===== src/rtl/sipo_ctrl_pkg.sv =====
// Shared types and helpers for the SIPO frame controller.
package sipo_ctrl_pkg;

    // IDLE: no partial word held; SHIFT: 0 < bit count < N
    typedef enum logic {
        StIdle,
        StShift
    } state_e;

    // Bit-counter width; clamped to 1 so degenerate widths still elaborate
    function automatic int unsigned cnt_width(input int unsigned n);
        return (n < 2) ? 1 : $clog2(n);
    endfunction

endpackage


===== src/rtl/sipo_shift_stage.sv =====
// N-bit MSB-first shift register with enable and synchronous active-low clear.
module sipo_shift_stage
    import sipo_ctrl_pkg::*;
#(
    parameter int unsigned N = 8
) (
    input  logic         clk_i,
    input  logic         clr_ni,
    input  logic         en_i,
    input  logic         si_i,
    output logic [N-1:0] sr_o
);

    logic [N-1:0] sr_q, sr_d;

    // Next shift value: shift in at the LSB so the first bit ends up at the MSB
    always_comb begin
        sr_d = sr_q;
        if (en_i) begin
            sr_d = {sr_q[N-2:0], si_i};
        end
    end

    // Shift register state
    always_ff @(posedge clk_i) begin
        if (!clr_ni) begin
            sr_q <= '0;
        end else begin
            sr_q <= sr_d;
        end
    end

    assign sr_o = sr_q;

endmodule


===== src/rtl/sipo_frame_controller.sv =====
// Serial-in/parallel-out frame controller: bit counting, frame resync,
// one-deep output buffer with valid/ready, sticky overflow and abort pulse.
module sipo_frame_controller
    import sipo_ctrl_pkg::*;
#(
    parameter int unsigned N = 8
) (
    input  logic         clk,
    input  logic         reset,
    input  logic         si,
    input  logic         si_valid,
    input  logic         sof,
    output logic [N-1:0] po_data,
    output logic         po_valid,
    input  logic         po_ready,
    output logic         busy,
    output logic         overflow,
    output logic         sync_err,
    input  logic         clear_ovf
);

    localparam int unsigned CNT_W = cnt_width(N);
    localparam logic [CNT_W-1:0] CntLast = CNT_W'(N - 1);

    state_e           state_q, state_d;
    logic [CNT_W-1:0] cnt_q, cnt_d;
    logic [N-1:0]     po_data_q, po_data_d;
    logic             po_valid_q, po_valid_d;
    logic             overflow_q, overflow_d;
    logic             sync_err_q, sync_err_d;

    logic [N-1:0]     sr;
    logic [N-1:0]     word;
    logic             complete;
    // The oldest bit is shifted out when a word completes and is never read
    logic             unused_sr_msb;

    sipo_shift_stage #(
        .N (N)
    ) u_shift (
        .clk_i  (clk),
        .clr_ni (reset),
        .en_i   (si_valid),
        .si_i   (si),
        .sr_o   (sr)
    );

    assign unused_sr_msb = sr[N-1];
    // Completed word includes the bit being accepted this cycle
    assign word = {sr[N-2:0], si};

    // Next-state: FSM/counter, buffer load/drain, overflow and resync flags
    always_comb begin
        state_d    = state_q;
        cnt_d      = cnt_q;
        po_data_d  = po_data_q;
        po_valid_d = po_valid_q;
        overflow_d = overflow_q;
        sync_err_d = 1'b0;
        complete   = 1'b0;

        if (po_valid_q && po_ready) begin
            po_valid_d = 1'b0;
        end
        if (clear_ovf) begin
            overflow_d = 1'b0;
        end

        if (si_valid) begin
            unique case (state_q)
                StIdle: begin
                    state_d = StShift;
                    cnt_d   = CNT_W'(1);
                end
                StShift: begin
                    if (sof) begin
                        // Partial word abandoned; this bit restarts the word
                        sync_err_d = 1'b1;
                        cnt_d      = CNT_W'(1);
                    end else if (cnt_q == CntLast) begin
                        complete = 1'b1;
                        cnt_d    = '0;
                        state_d  = StIdle;
                    end else begin
                        cnt_d = cnt_q + CNT_W'(1);
                    end
                end
                default: begin
                    state_d = StIdle;
                    cnt_d   = '0;
                end
            endcase
        end

        // Load wins over drain; a set overflow wins over clear_ovf
        if (complete) begin
            if (!po_valid_q || po_ready) begin
                po_data_d  = word;
                po_valid_d = 1'b1;
            end else begin
                overflow_d = 1'b1;
            end
        end
    end

    // FSM, counter and registered outputs
    always_ff @(posedge clk) begin
        if (!reset) begin
            state_q    <= StIdle;
            cnt_q      <= '0;
            po_data_q  <= '0;
            po_valid_q <= 1'b0;
            overflow_q <= 1'b0;
            sync_err_q <= 1'b0;
        end else begin
            state_q    <= state_d;
            cnt_q      <= cnt_d;
            po_data_q  <= po_data_d;
            po_valid_q <= po_valid_d;
            overflow_q <= overflow_d;
            sync_err_q <= sync_err_d;
        end
    end

    assign po_data  = po_data_q;
    assign po_valid = po_valid_q;
    assign overflow = overflow_q;
    assign sync_err = sync_err_q;
    assign busy     = (state_q == StShift);

endmodule


===== config.mk =====
export PLATFORM = asap7
export DESIGN_NAME = sipo_frame_controller
export DESIGN_NICKNAME = d
export VERILOG_FILES = /design/src/rtl/sipo_ctrl_pkg.sv /design/src/rtl/sipo_shift_stage.sv /design/src/rtl/sipo_frame_controller.sv
export SDC_FILE = /design/constraint.sdc
export NUM_CORES = 1
export LEC_CHECK = 0
export ABC_AREA = 1
export ABC_CLOCK_PERIOD_IN_PS = 185
export BUFFER_PORTS_ARGS = -buffer_cell BUFx2_ASAP7_75t_R
export CAP_MARGIN = 20
export CORE_MARGIN = 1
export CORE_UTILIZATION = 50
export CORNER = TC
export CTS_CLUSTER_SIZE = 40
export DETAILED_ROUTE_END_ITERATION = 10
export PLACE_DENSITY_LB_ADDON = 0.2
export SYNTH_ARGS = -nofsm -noshare
export SYNTH_HDL_FRONTEND = slang
export SYNTH_SLANG_ARGS = --single-unit

===== constraint.sdc =====
# times in ps, capacitances in fF
create_clock -name clk -period 185 [get_ports clk]
set_input_delay 18.5 -clock clk [delete_from_list [all_inputs] [get_ports clk]]
set_output_delay 18.5 -clock clk [all_outputs]
set_load 0.5 [all_outputs]

Yosys cells after proc, flatten, opt, wreduce, memory -nomap -nowiden. Cells that the tools add are included.

Add/subtract/negate cells: 1. Multipliers: 0. Divide/modulo/power cells: 0. Order comparisons: 0. Equal/unequal tests: 1. Shift-type cells: 0. Multiplexer cells: 17. Bitwise gates (word level): 1. Reduce and logical (&&, ||, !) cells: 5.

Operators by type and width (number): 1-bit two-way mux (13); 3-bit two-way mux (2); 3-bit one-hot mux with 2 select lines (1); 3-bit by 1-bit adder with 3-bit output, second input constant (1); 3-bit == test, second input constant (1); 3-bit AND reduction (1); 1-bit one-hot mux with 2 select lines (1); 2-bit AND reduction (1); 1-bit logical AND (1); 1-bit zero test (1); 1-bit logical OR (1); 1-bit inverter (1).

Register bits: 22. Latch bits: 0. RAM bits: 0. ROM bits: 0. Output and inout bits: 12. Memories kept: 0.

Longest topological paths before layout. Gate-level depths: netlist of the first run.

Word-level depth: 6. Mapped depth: 6. Depth with buffers taken out: 5.

Hierarchy. A second synthesis of the first run with hierarchy kept.

Cells, all modules: 124. Area, all modules: 18.094 sq um.

Modules (own cells, without submodules): sipo_frame_controller (instances 1, cells each 81, area each 11.839 sq um, sequential area each 4.374 sq um); sipo_shift_stage (instances 1, cells each 43, area each 6.255 sq um, sequential area each 2.333 sq um).

Worst setup path before layout of the first run. No wires, ideal clock.

Path type: register -> register. From: register state_q (netlist: busy). To: register po_valid_q (netlist: po_valid). Arrival time: 173.8 ps. Path slack: -8.9 ps. Cell stages (with the launch flop): 5. Cell sequence: DFFHQNx1 -> NOR2x1 -> NAND2x2 -> NOR2x2 -> OA21x2.

Cells in the longest elaborated chain, start to end: 3.

Ends and longest elaborated chain: start, declared (line sipo_frame_controller.sv:25) `state_e state_q, state_d;`; start signal, assigned (line sipo_frame_controller.sv:109) `state_q <= StIdle;`; start signal, assigned (line sipo_frame_controller.sv:116) `state_q <= state_d;`; 1-bit two-way mux (line sipo_frame_controller.sv:70) `unique case (state_q)`; 1-bit two-way mux (line sipo_frame_controller.sv:69) `if (si_valid) begin`; 1-bit two-way mux (line sipo_frame_controller.sv:96) `if (complete) begin`; end signal, assigned (line sipo_frame_controller.sv:119) `po_valid_q <= po_valid_d;`; end, declared (line sipo_frame_controller.sv:28) `logic po_valid_q, po_valid_d;`.

No other way between the ends. A chain may end at the register's enable or synchronous reset.

Final worst setup path of the first run.
From: register state_q (netlist: busy). To: output busy.

RTL lines: end, declared (line sipo_frame_controller.sv:16) `output logic busy,`.

No word-level cell between the ends.

==> results.py, run 1 <==
metrics = {
    "timing": {
        "fin_crit_sh_pct": 101,
        "setup_viol": 6,
        "rsz0062_at_grt": "yes",
        "timing.setup.tns_ps": -9.04,
        "slew_headroom_pct": 66.3,
        "slew_viol_final": 0,
        "period_minus_slack_ps": 187,
        "fin_skew_ps": 4.18,
        "tightest_slew_ps": 108,
        "fin_ws_ps": -2.19,
        "finalHoldViolCount": 0,
        "fmax_mhz": 5340,
        "whs_ps": 2.60,
    },
    "job": {
        "drv_cap": 0,
    },
    "setup_path": {
        "critPathCaptureType": "primary output",
        "cpMostUsedCell": "BUFx3",
        "cp_max_fo": 3,
        "crit_chain": "BUFx3 -> INVx2 -> BUFx3",
        "crit_arrival_ps": 169,
        "crit_type": "flip-flop to primary output",
        "reg2reg_slack_ps": -2,
        "cp_data_required_time_ps": 167,
        "reg2regPathDepth": 4,
        "path_delay_family": "flip-flops",
        "critical_path.max_stage_delay_ps": 63,
        "r2r_start": "cnt_q[0]$_SDFFE_PN0P_",
        "crit_slowest_cell": "DFFHQNx1",
        "worst-path-buf-inv": 3,
        "r2r_end": "po_data[0]$_SDFFE_PN0P_",
        "cp-start-kind": "flip-flop",
    },
    "cts": {
        "cts.sinks": 22,
        "cts_made_buffers": 3,
        "clkTransAtPathRegs_ps": 39,
        "clkLatencyLatePin_ps": 49,
        "ctsLongestPathBuffers": 2,
        "cts_max_level": 1,
        "cts_tree": "built",
        "cts_root_buf": "BUFx2",
    },
    "floorplan": {
        "die_height_um": 7.64,
        "start_util_pct": 53.0,
        "dieArea_sq_um": 58.4,
        "fp.coreArea_sq_um": 30.0,
        "rows": 20,
        "die_w_um": 7.64,
        "num_io_pins": 19,
    },
    "synthesis": {
        "yosysUniqueCellTypes": 23,
        "synth-seq-cells": 22,
        "syn_nets": 117,
        "netlist_instances": 110,
        "yosysTopAreaCell": "DFFHQNx1",
        "syn-cell-area_sq_um": 15.9,
        "synth.most_common_cell": "DFFHQNx1",
        "postSynthAreaPerCell_sq_um": 0.145,
        "yosys-top-cells-area": "DFFHQNx1 (40%), OA21x2 (11%), NAND3x1 (8.1%)",
        "synth_top_area_share_pct": 40.3,
        "yosys-top-cells-count": "DFFHQNx1 (22), INVx1 (21), OA21x2 (17), OAI21x1 (10), AOI21x1 (9)",
        "yosysWarnings": 1,
        "yosysSeqAreaShare_pct": 40.3,
        "synth_ff_type": "DFFHQNx1",
        "async_flop_share_pct": 0,
    },
    "placement": {
        "finalWeightedCongestion": 0.467,
        "hpwl_um": 190,
        "port_buffers": 18,
        "placedCellCount": 174,
    },
    "worst_hold_path": {
        "min_path_cells": 3,
        "min_path_type": "primary input to flip-flop",
        "hold_end": "busy$_SDFFE_PN0P_",
        "hold_path_startpoint": "si_valid",
    },
    "finish": {
        "diodes": 0,
        "syn2layout_area_growth_pct": 24.6,
        "multi_input_area_sq_um": 7.77,
        "layout.nets": 154,
        "drive_gt1_share_pct": 46.6,
        "stdcell_count": 186,
        "seq_area_sq_um": 6.42,
        "n_fill_cell": 145,
    },
    "run_status": {
        "violations": "setup timing",
        "status": "finished with violations",
    },
    "grt": {
        "grt_max_degree": 13,
        "grt_pass1_vias": 1017,
        "grt_first_pass_wirelength_um": 450,
        "overflow": 0,
        "grt_usage_pct": 5.96,
    },
    "detailed_routing": {
        "drt_drc_violations_left": 0,
        "m2Wirelength_um": 109,
        "wl_per_cell_um": 1.37,
        "drt_first_pass_iters": 2,
        "via_per_inst": 5.58,
        "ant_nets": 0,
        "drt-initial-drc-count": 14,
        "drt-total-wl_um": 254,
        "dr_wl_m4_um": 16,
        "wl_m3_um": 118,
        "dr_total_vias": 1037,
    },
    "power_and_ir_drop": {
        "p_leak_nw": 17.6,
        "peakVddDrop_v": 0.00646,
        "power_density_nw_per_um2": 12600,
    },
}
[placed cells by master, fill, tap and decap left out]
cell type	synthesis	final
AND3x1	1	1
AND4x1	1	1
AOI211x1	1	1
AOI21x1	9	9
BUFx2	1	24
BUFx3	1	13
BUFx4f	0	1
CKINVDCx14	1	1
DFFHQNx1	22	22
INVx1	21	20
INVx2	0	1
INVx6	1	1
NAND2x1	1	1
NAND2x2	3	4
NAND3x1	8	8
NOR2x1	3	3
NOR2x2	3	4
NOR3x1	1	1
NOR3x2	1	1
OA211x2	1	1
OA21x2	17	17
OAI21x1	10	10
OR3x1	1	1
[through the flow]
stage / util [%] / instance area [sq um] / total power [mW] / setup slack (ps)
2_1_floorplan: - / 15.9 / 0.177 / -8.45
3_3_place_gp: 62.2 / 18.7 / 0.182 / 3.23
3_5_place_dp: 62.2 / 18.7 / 0.182 / 1.34
4_1_cts: 65.2 / 19.6 / 0.249 / -1.99
5_1_grt: 66.0 / 19.8 / 0.256 / -9.17
6_report: 66.0 / 19.8 / 0.251 / -2.19
[cell type report]
| cell class | instances | share of cell area, % |
|---|---|---|
| inverter | 23 | 7.36 |
| timing repair buffer | 34 | 13.5 |
| clock buffer | 4 | 1.69 |
| sequential | 22 | 32.4 |
| tap | 40 | 5.89 |
| multi-input combinational | 63 | 39.2 |
[worst min-delay path: cells and delay by family]
kind	cells	cell delay, ps
buffers and inverters	2	35
AO/OA/AOI/OAI	1	15
[routing by layer]
layer,vias up,share of wire (%),track usage [%]
M7,-,0,0
M6,0,0,0
M5,0,3.9,2.74
M4,14,6.3,1.77
M3,45,46,10.9
M2,549,43,14.0
M1,429,-,-
[registers in the layout, indices dropped and copies added, names as in the netlist]
signal	flops
cnt_q	3
busy	1
sync_err	1
u_shift.sr_o	7
po_data	8
overflow	1
po_valid	1
[logic make-up after synthesis]
kind of cell / after synthesis / share of synthesized area [%]
flip-flops: 22 / 40.3
AND/OR/NAND/NOR: 23 / 20.3
AO/OA/AOI/OAI: 38 / 26.7
buffers and inverters: 27 / 12.6
[worst max path at each step]
stage | from | end | slack, ps | cells past startpoint
CTS | busy$_SDFFE_PN0P_ | po_data[0]$_SDFFE_PN0P_ | -2 | 5
detailed placement | cnt_q[1]$_SDFFE_PN0P_ | po_valid$_SDFF_PN0_ | 1 | 4
finish | busy$_SDFFE_PN0P_ | busy | -2 | 3
floorplan | busy$_SDFFE_PN0P_ | po_valid$_SDFF_PN0_ | -8 | 4
global route | busy$_SDFFE_PN0P_ | busy | -9 | 3
global placement | cnt_q[1]$_SDFFE_PN0P_ | po_data[0]$_SDFFE_PN0P_ | 3 | 4
[power breakdown]
| group | leakage (nW) | total, mW | internal, mW | switching [mW] |
|---|---|---|---|---|
| Sequential | 4.89 | 0.146 | 0.144 | 0.00231 |
| Clock | 0.341 | 0.0711 | 0.0266 | 0.0445 |
| Combinational | 12.4 | 0.0333 | 0.0155 | 0.0178 |
[timing repair]
action                                 CTS  global route
hold buffers                             4             0
pin swaps                                3             6
gates resized for setup                  3             1
setup endpoints to repair               10            10
gates cloned                             1             1
setup buffers                            1             1
endpoints found under the hold margin    4             0
(Power assumes the default switching activity.)
==> run 2, diff against run 1 <==
- CORE_ASPECT_RATIO: not set -> 0.7
==> results.py, run 2 (synthesis gave the netlist of run 1 again) <==
metrics = {
    "timing": {
        "period_minus_slack_ps": 187,
        "finalHoldViolCount": 0,
        "fin_ws_ps": -1.64,
        "timing.setup.tns_ps": -5.22,
        "setup_viol": 4,
        "fmax_mhz": 5360,
        "slew_viol_final": 0,
        "rsz0062_at_grt": "yes",
        "fin_skew_ps": 4.25,
        "whs_ps": 4.11,
        "fin_crit_sh_pct": 101,
        "tightest_slew_ps": 117,
        "slew_headroom_pct": 63.4,
    },
    "detailed_routing": {
        "via_per_inst": 5.61,
        "dr_total_vias": 1015,
        "dr_wl_m4_um": 19,
        "drt_drc_violations_left": 0,
        "drt_first_pass_iters": 2,
        "wl_m3_um": 115,
        "wl_per_cell_um": 1.40,
        "m2Wirelength_um": 108,
        "ant_nets": 0,
        "drt-total-wl_um": 253,
        "drt-initial-drc-count": 10,
    },
    "floorplan": {
        "start_util_pct": 51.8,
        "rows": 17,
        "fp.coreArea_sq_um": 30.7,
        "dieArea_sq_um": 58.7,
        "die_height_um": 6.72,
        "die_w_um": 8.74,
        "num_io_pins": 19,
    },
    "job": {
        "drv_cap": 0,
    },
    "finish": {
        "largest_reg_flops": 8,
        "stdcell_count": 181,
        "n_fill_cell": 150,
        "syn2layout_area_growth_pct": 24.8,
        "diodes": 0,
        "mostFrequentLayoutCell": "BUFx2",
        "drive_gt1_share_pct": 48.3,
        "multi_input_area_sq_um": 7.77,
        "layout.nets": 155,
        "seq_area_sq_um": 6.43,
        "layout_common_cells": "BUFx2 (25), DFFHQNx1 (21), INVx1 (19)",
        "stdcell_area_sq_um": 19.9,
    },
    "grt": {
        "grt_pass1_vias": 1005,
        "overflow": 0,
        "grt_first_pass_wirelength_um": 422,
        "grt_usage_pct": 5.83,
        "grt_max_degree": 15,
    },
    "placement": {
        "hpwl_um": 177,
        "port_buffers": 18,
        "finalWeightedCongestion": 0.477,
        "placedCellCount": 164,
        "dpl-instance-area_sq_um": 18.2,
    },
    "setup_path": {
        "crit_type": "flip-flop to flip-flop",
        "cp_data_required_time_ps": 218,
        "cp_max_fo": 5,
        "crit_arrival_ps": 220,
        "cp-start-kind": "flip-flop",
        "critPathCaptureType": "flip-flop",
    },
    "cts": {
        "clkLatencyLatePin_ps": 48,
        "clkTransAtPathRegs_ps": 39,
        "ctsLongestPathBuffers": 2,
        "cts_root_buf": "BUFx2",
        "cts_max_level": 1,
        "cts_tree": "built",
        "cts_made_buffers": 3,
        "cts.sinks": 22,
    },
    "power_and_ir_drop": {
        "total_power_mw": 0.248,
        "peakVddDrop_v": 0.00345,
        "p_leak_nw": 18.4,
        "power_density_nw_per_um2": 12500,
    },
    "run_status": {
        "status": "finished with violations",
        "violations": "setup timing",
    },
    "worst_hold_path": {
        "min_path_type": "primary input to flip-flop",
    },
}
[run 2: cell types whose count changed in the layout (fill, tap and decap cells not counted)]
cell      delta
BUFx2        +1
BUFx3        -2
BUFx6f       +2
DFFHQNx1     -1
DFFHQNx2     +1
INVx1        -1
INVx2        +1
[run 2: per-layer routing]
metal	global-route usage [%]	vias up	share of wire, %
M7	0	-	0
M6	0	0	0
M5	1.65	0	3.6
M4	2.94	15	7.5
M3	11.8	42	45
M2	12.0	527	43
M1	-	431	-
[run 2: cell type report]
| type | count | share of cell area, % |
|---|---|---|
| timing repair buffer | 35 | 14.4 |
| inverter | 23 | 7.42 |
| clock buffer | 4 | 1.69 |
| tap | 34 | 4.99 |
| sequential | 22 | 32.4 |
| multi-input combinational | 63 | 39.1 |
[run 2: worst paths after layout]
path,startpoint,to,slack (ps),depth (start not counted)
worst max register to register,cnt_q[0]$_SDFFE_PN0P_,po_data[7]$_SDFFE_PN0P_,-2,4
worst min register to register,po_data[5]$_SDFFE_PN0P_,po_data[5]$_SDFFE_PN0P_,62,3
worst max-delay path,cnt_q[0]$_SDFFE_PN0P_,po_data[7]$_SDFFE_PN0P_,-2,4
worst min-delay path,si,po_data[0]$_SDFFE_PN0P_,4,4
[run 2: worst max-delay path, cell delays in order, from the launching register on]
cell	delay, ps
DFFHQNx1	75
NOR3x1	35
NAND2x2	32
OAI21x1	16
AOI21x1	12
[run 2: per-stage QoR]
step | utilization, % | setup WS (ps)
after floorplan | - | -8.45
after detailed placement | 59.3 | -9.69
after global placement | 59.3 | -7.29
after CTS | 63.3 | -2.05
final | 64.6 | -1.64
after global routing | 64.6 | -9.08
[run 2: repair_timing]
item	in CTS	in global routing
hold buffers	4	1
endpoints found under the hold margin	4	1
pin swaps	3	9
resized for setup	5	1
gates cloned	2	0
endpoints found under the setup margin	12	12
setup buffers	3	5
[run 2: power breakdown]
group	switching (mW)	internal, mW	total (mW)
clock	0.0431	0.0266	0.0697
combinational	0.0174	0.0150	0.0325
sequential	0.00235	0.144	0.146
==> run 3, diff against run 2 <==
- PLACE_DENSITY: not set -> 0.76
- PLACE_DENSITY_LB_ADDON: 0.2 -> not set
==> results.py, run 3 (synthesis gave the netlist of run 1 again) <==
metrics = {
    "setup_path": {
        "reg2regPathDepth": 4,
        "critical_path.max_stage_delay_ps": 74,
        "r2r_start": "cnt_q[0]$_SDFFE_PN0P_",
        "cp_data_required_time_ps": 217,
        "r2r_end": "po_data[4]$_SDFFE_PN0P_",
        "crit_type": "flip-flop to flip-flop",
        "path_delay_family": "flip-flops",
        "reg2reg_slack_ps": -3,
        "cp-start-kind": "flip-flop",
        "crit_arrival_ps": 220,
        "critPathCaptureType": "flip-flop",
        "startpoint": "cnt_q[0]$_SDFFE_PN0P_",
        "cp_max_fo": 5,
        "worst-path-buf-inv": 0,
        "crit_chain": "NOR3x1 -> NAND2x2 -> OAI21x1 -> AOI21x1",
        "crit_slowest_cell": "DFFHQNx1",
    },
    "worst_hold_path": {
        "hold_path_startpoint": "si",
        "hold_end": "u_shift.sr_o[0]$_SDFFE_PN0P_",
        "min_path_type": "primary input to flip-flop",
        "min_path_cells": 3,
    },
    "floorplan": {
        "start_util_pct": 51.8,
        "fp.coreArea_sq_um": 30.7,
        "num_io_pins": 19,
        "rows": 17,
        "die_w_um": 8.74,
        "dieArea_sq_um": 58.7,
        "die_height_um": 6.72,
    },
    "finish": {
        "stdcell_area_sq_um": 19.3,
        "n_fill_cell": 161,
        "diodes": 0,
        "largest_reg_flops": 8,
        "layout.nets": 151,
        "syn2layout_area_growth_pct": 21.1,
        "layout_common_cells": "BUFx2 (24), DFFHQNx1 (22), INVx1 (20)",
        "mostFrequentLayoutCell": "BUFx2",
        "drive_gt1_share_pct": 45.1,
    },
    "grt": {
        "grt_pass1_vias": 1001,
        "grt_max_degree": 15,
        "grt_first_pass_wirelength_um": 431,
        "grt_usage_pct": 5.83,
        "overflow": 0,
    },
    "timing": {
        "fin_skew_ps": 3.96,
        "tightest_slew_ps": 106,
        "slew_headroom_pct": 66.7,
        "rsz0062_at_grt": "yes",
        "slew_viol_final": 0,
        "setup_viol": 5,
        "period_minus_slack_ps": 188,
        "finalHoldViolCount": 0,
        "fin_crit_sh_pct": 101,
        "fmax_mhz": 5330,
        "timing.setup.tns_ps": -11.9,
        "fin_ws_ps": -2.54,
        "whs_ps": 7.07,
    },
    "detailed_routing": {
        "drt-total-wl_um": 242,
        "drt_drc_violations_left": 0,
        "ant_nets": 0,
        "dr_total_vias": 1003,
        "via_per_inst": 5.70,
        "drt_first_pass_iters": 2,
        "wl_per_cell_um": 1.38,
        "drt-initial-drc-count": 1,
    },
    "cts": {
        "cts_max_level": 1,
        "clkTransAtPathRegs_ps": 36,
        "cts_root_buf": "BUFx2",
        "cts_made_buffers": 3,
        "clkLatencyLatePin_ps": 47,
        "ctsLongestPathBuffers": 2,
        "cts_tree": "built",
        "cts.sinks": 22,
    },
    "run_status": {
        "status": "finished with violations",
        "violations": "setup timing",
    },
    "job": {
        "drv_cap": 0,
    },
    "power_and_ir_drop": {
        "peakVddDrop_v": 0.00351,
        "power_density_nw_per_um2": 12200,
        "p_leak_nw": 17.1,
    },
    "placement": {
        "finalWeightedCongestion": 0.474,
        "dpl-instance-area_sq_um": 18.3,
        "hpwl_um": 179,
        "port_buffers": 18,
        "dpl_worst_slack_ps": -2.80,
    },
}
## run 3: cell count changes in the layout (fill, tap and decap cells not counted)
cell and delta:
INVx2 -1, DFFHQNx2 -1, BUFx6f -2, BUFx3 -1
BUFx2 -1, INVx1 +1, DFFHQNx1 +1, BUFx4f -1
## run 3: worst reg2reg max path, stage by stage, from the launching register on
cell and delay [ps]:
DFFHQNx1 74, NOR3x1 37, NAND2x2 31, OAI21x1 17, AOI21x1 12
## run 3: cell type report
type                    count  area, sq um  area share, %
repair buffers             31         2.41           12.5
multi-input cells          63         7.77           40.3
flip-flops and latches     22         6.42           33.3
well taps                  34        0.991           5.15
clock buffers               3        0.219           1.14
inverters                  23         1.46           7.57
## run 3: worst max-delay path by stage
stage | slack [ps] | end | depth (start not counted)
5_1_grt | -10 | po_data[4]$_SDFFE_PN0P_ | 4
3_3_place_gp | 2 | po_valid$_SDFF_PN0_ | 4
2_1_floorplan | -8 | po_valid$_SDFF_PN0_ | 4
3_5_place_dp | -3 | po_valid$_SDFF_PN0_ | 4
6_report | -3 | po_data[4]$_SDFFE_PN0P_ | 4
4_1_cts | -3 | po_data[3]$_SDFFE_PN0P_ | 4
## run 3: what timing repair did
action                     4_1_cts  5_1_grt
setup endpoints to repair       11       10
setup buffers                    1        0
gates resized for setup          4        0
cloned                           2        0
pin swaps                        3        8
hold buffers                     4        0
hold endpoints to repair         4        0
## run 3: power breakdown
group / switching, mW / leakage, nW / internal, mW
sequential: 0.00235 / 4.89 / 0.144
combinational: 0.0172 / 12.0 / 0.0146
clock: 0.0407 / 0.205 / 0.0170
total: 0.0602 / 17.1 / 0.175
## run 3: through the flow
step                      cells  util [%]  power (mW)
after detailed placement    166      59.7       0.182
after global placement      166      59.7       0.181
after CTS                   176      62.7       0.237
final                       176      62.7       0.236
after global routing        176      62.7       0.242
after floorplan             110         -       0.177
## run 3: layer usage
metal	wire (um)	vias to the layer above	GRT usage, %
M1	-	422	-
M2	100	530	12.5
M3	112	40	11.7
M4	22	11	2.94
M5	7	0	1.26
M6	0	0	0
M7	0	-	0
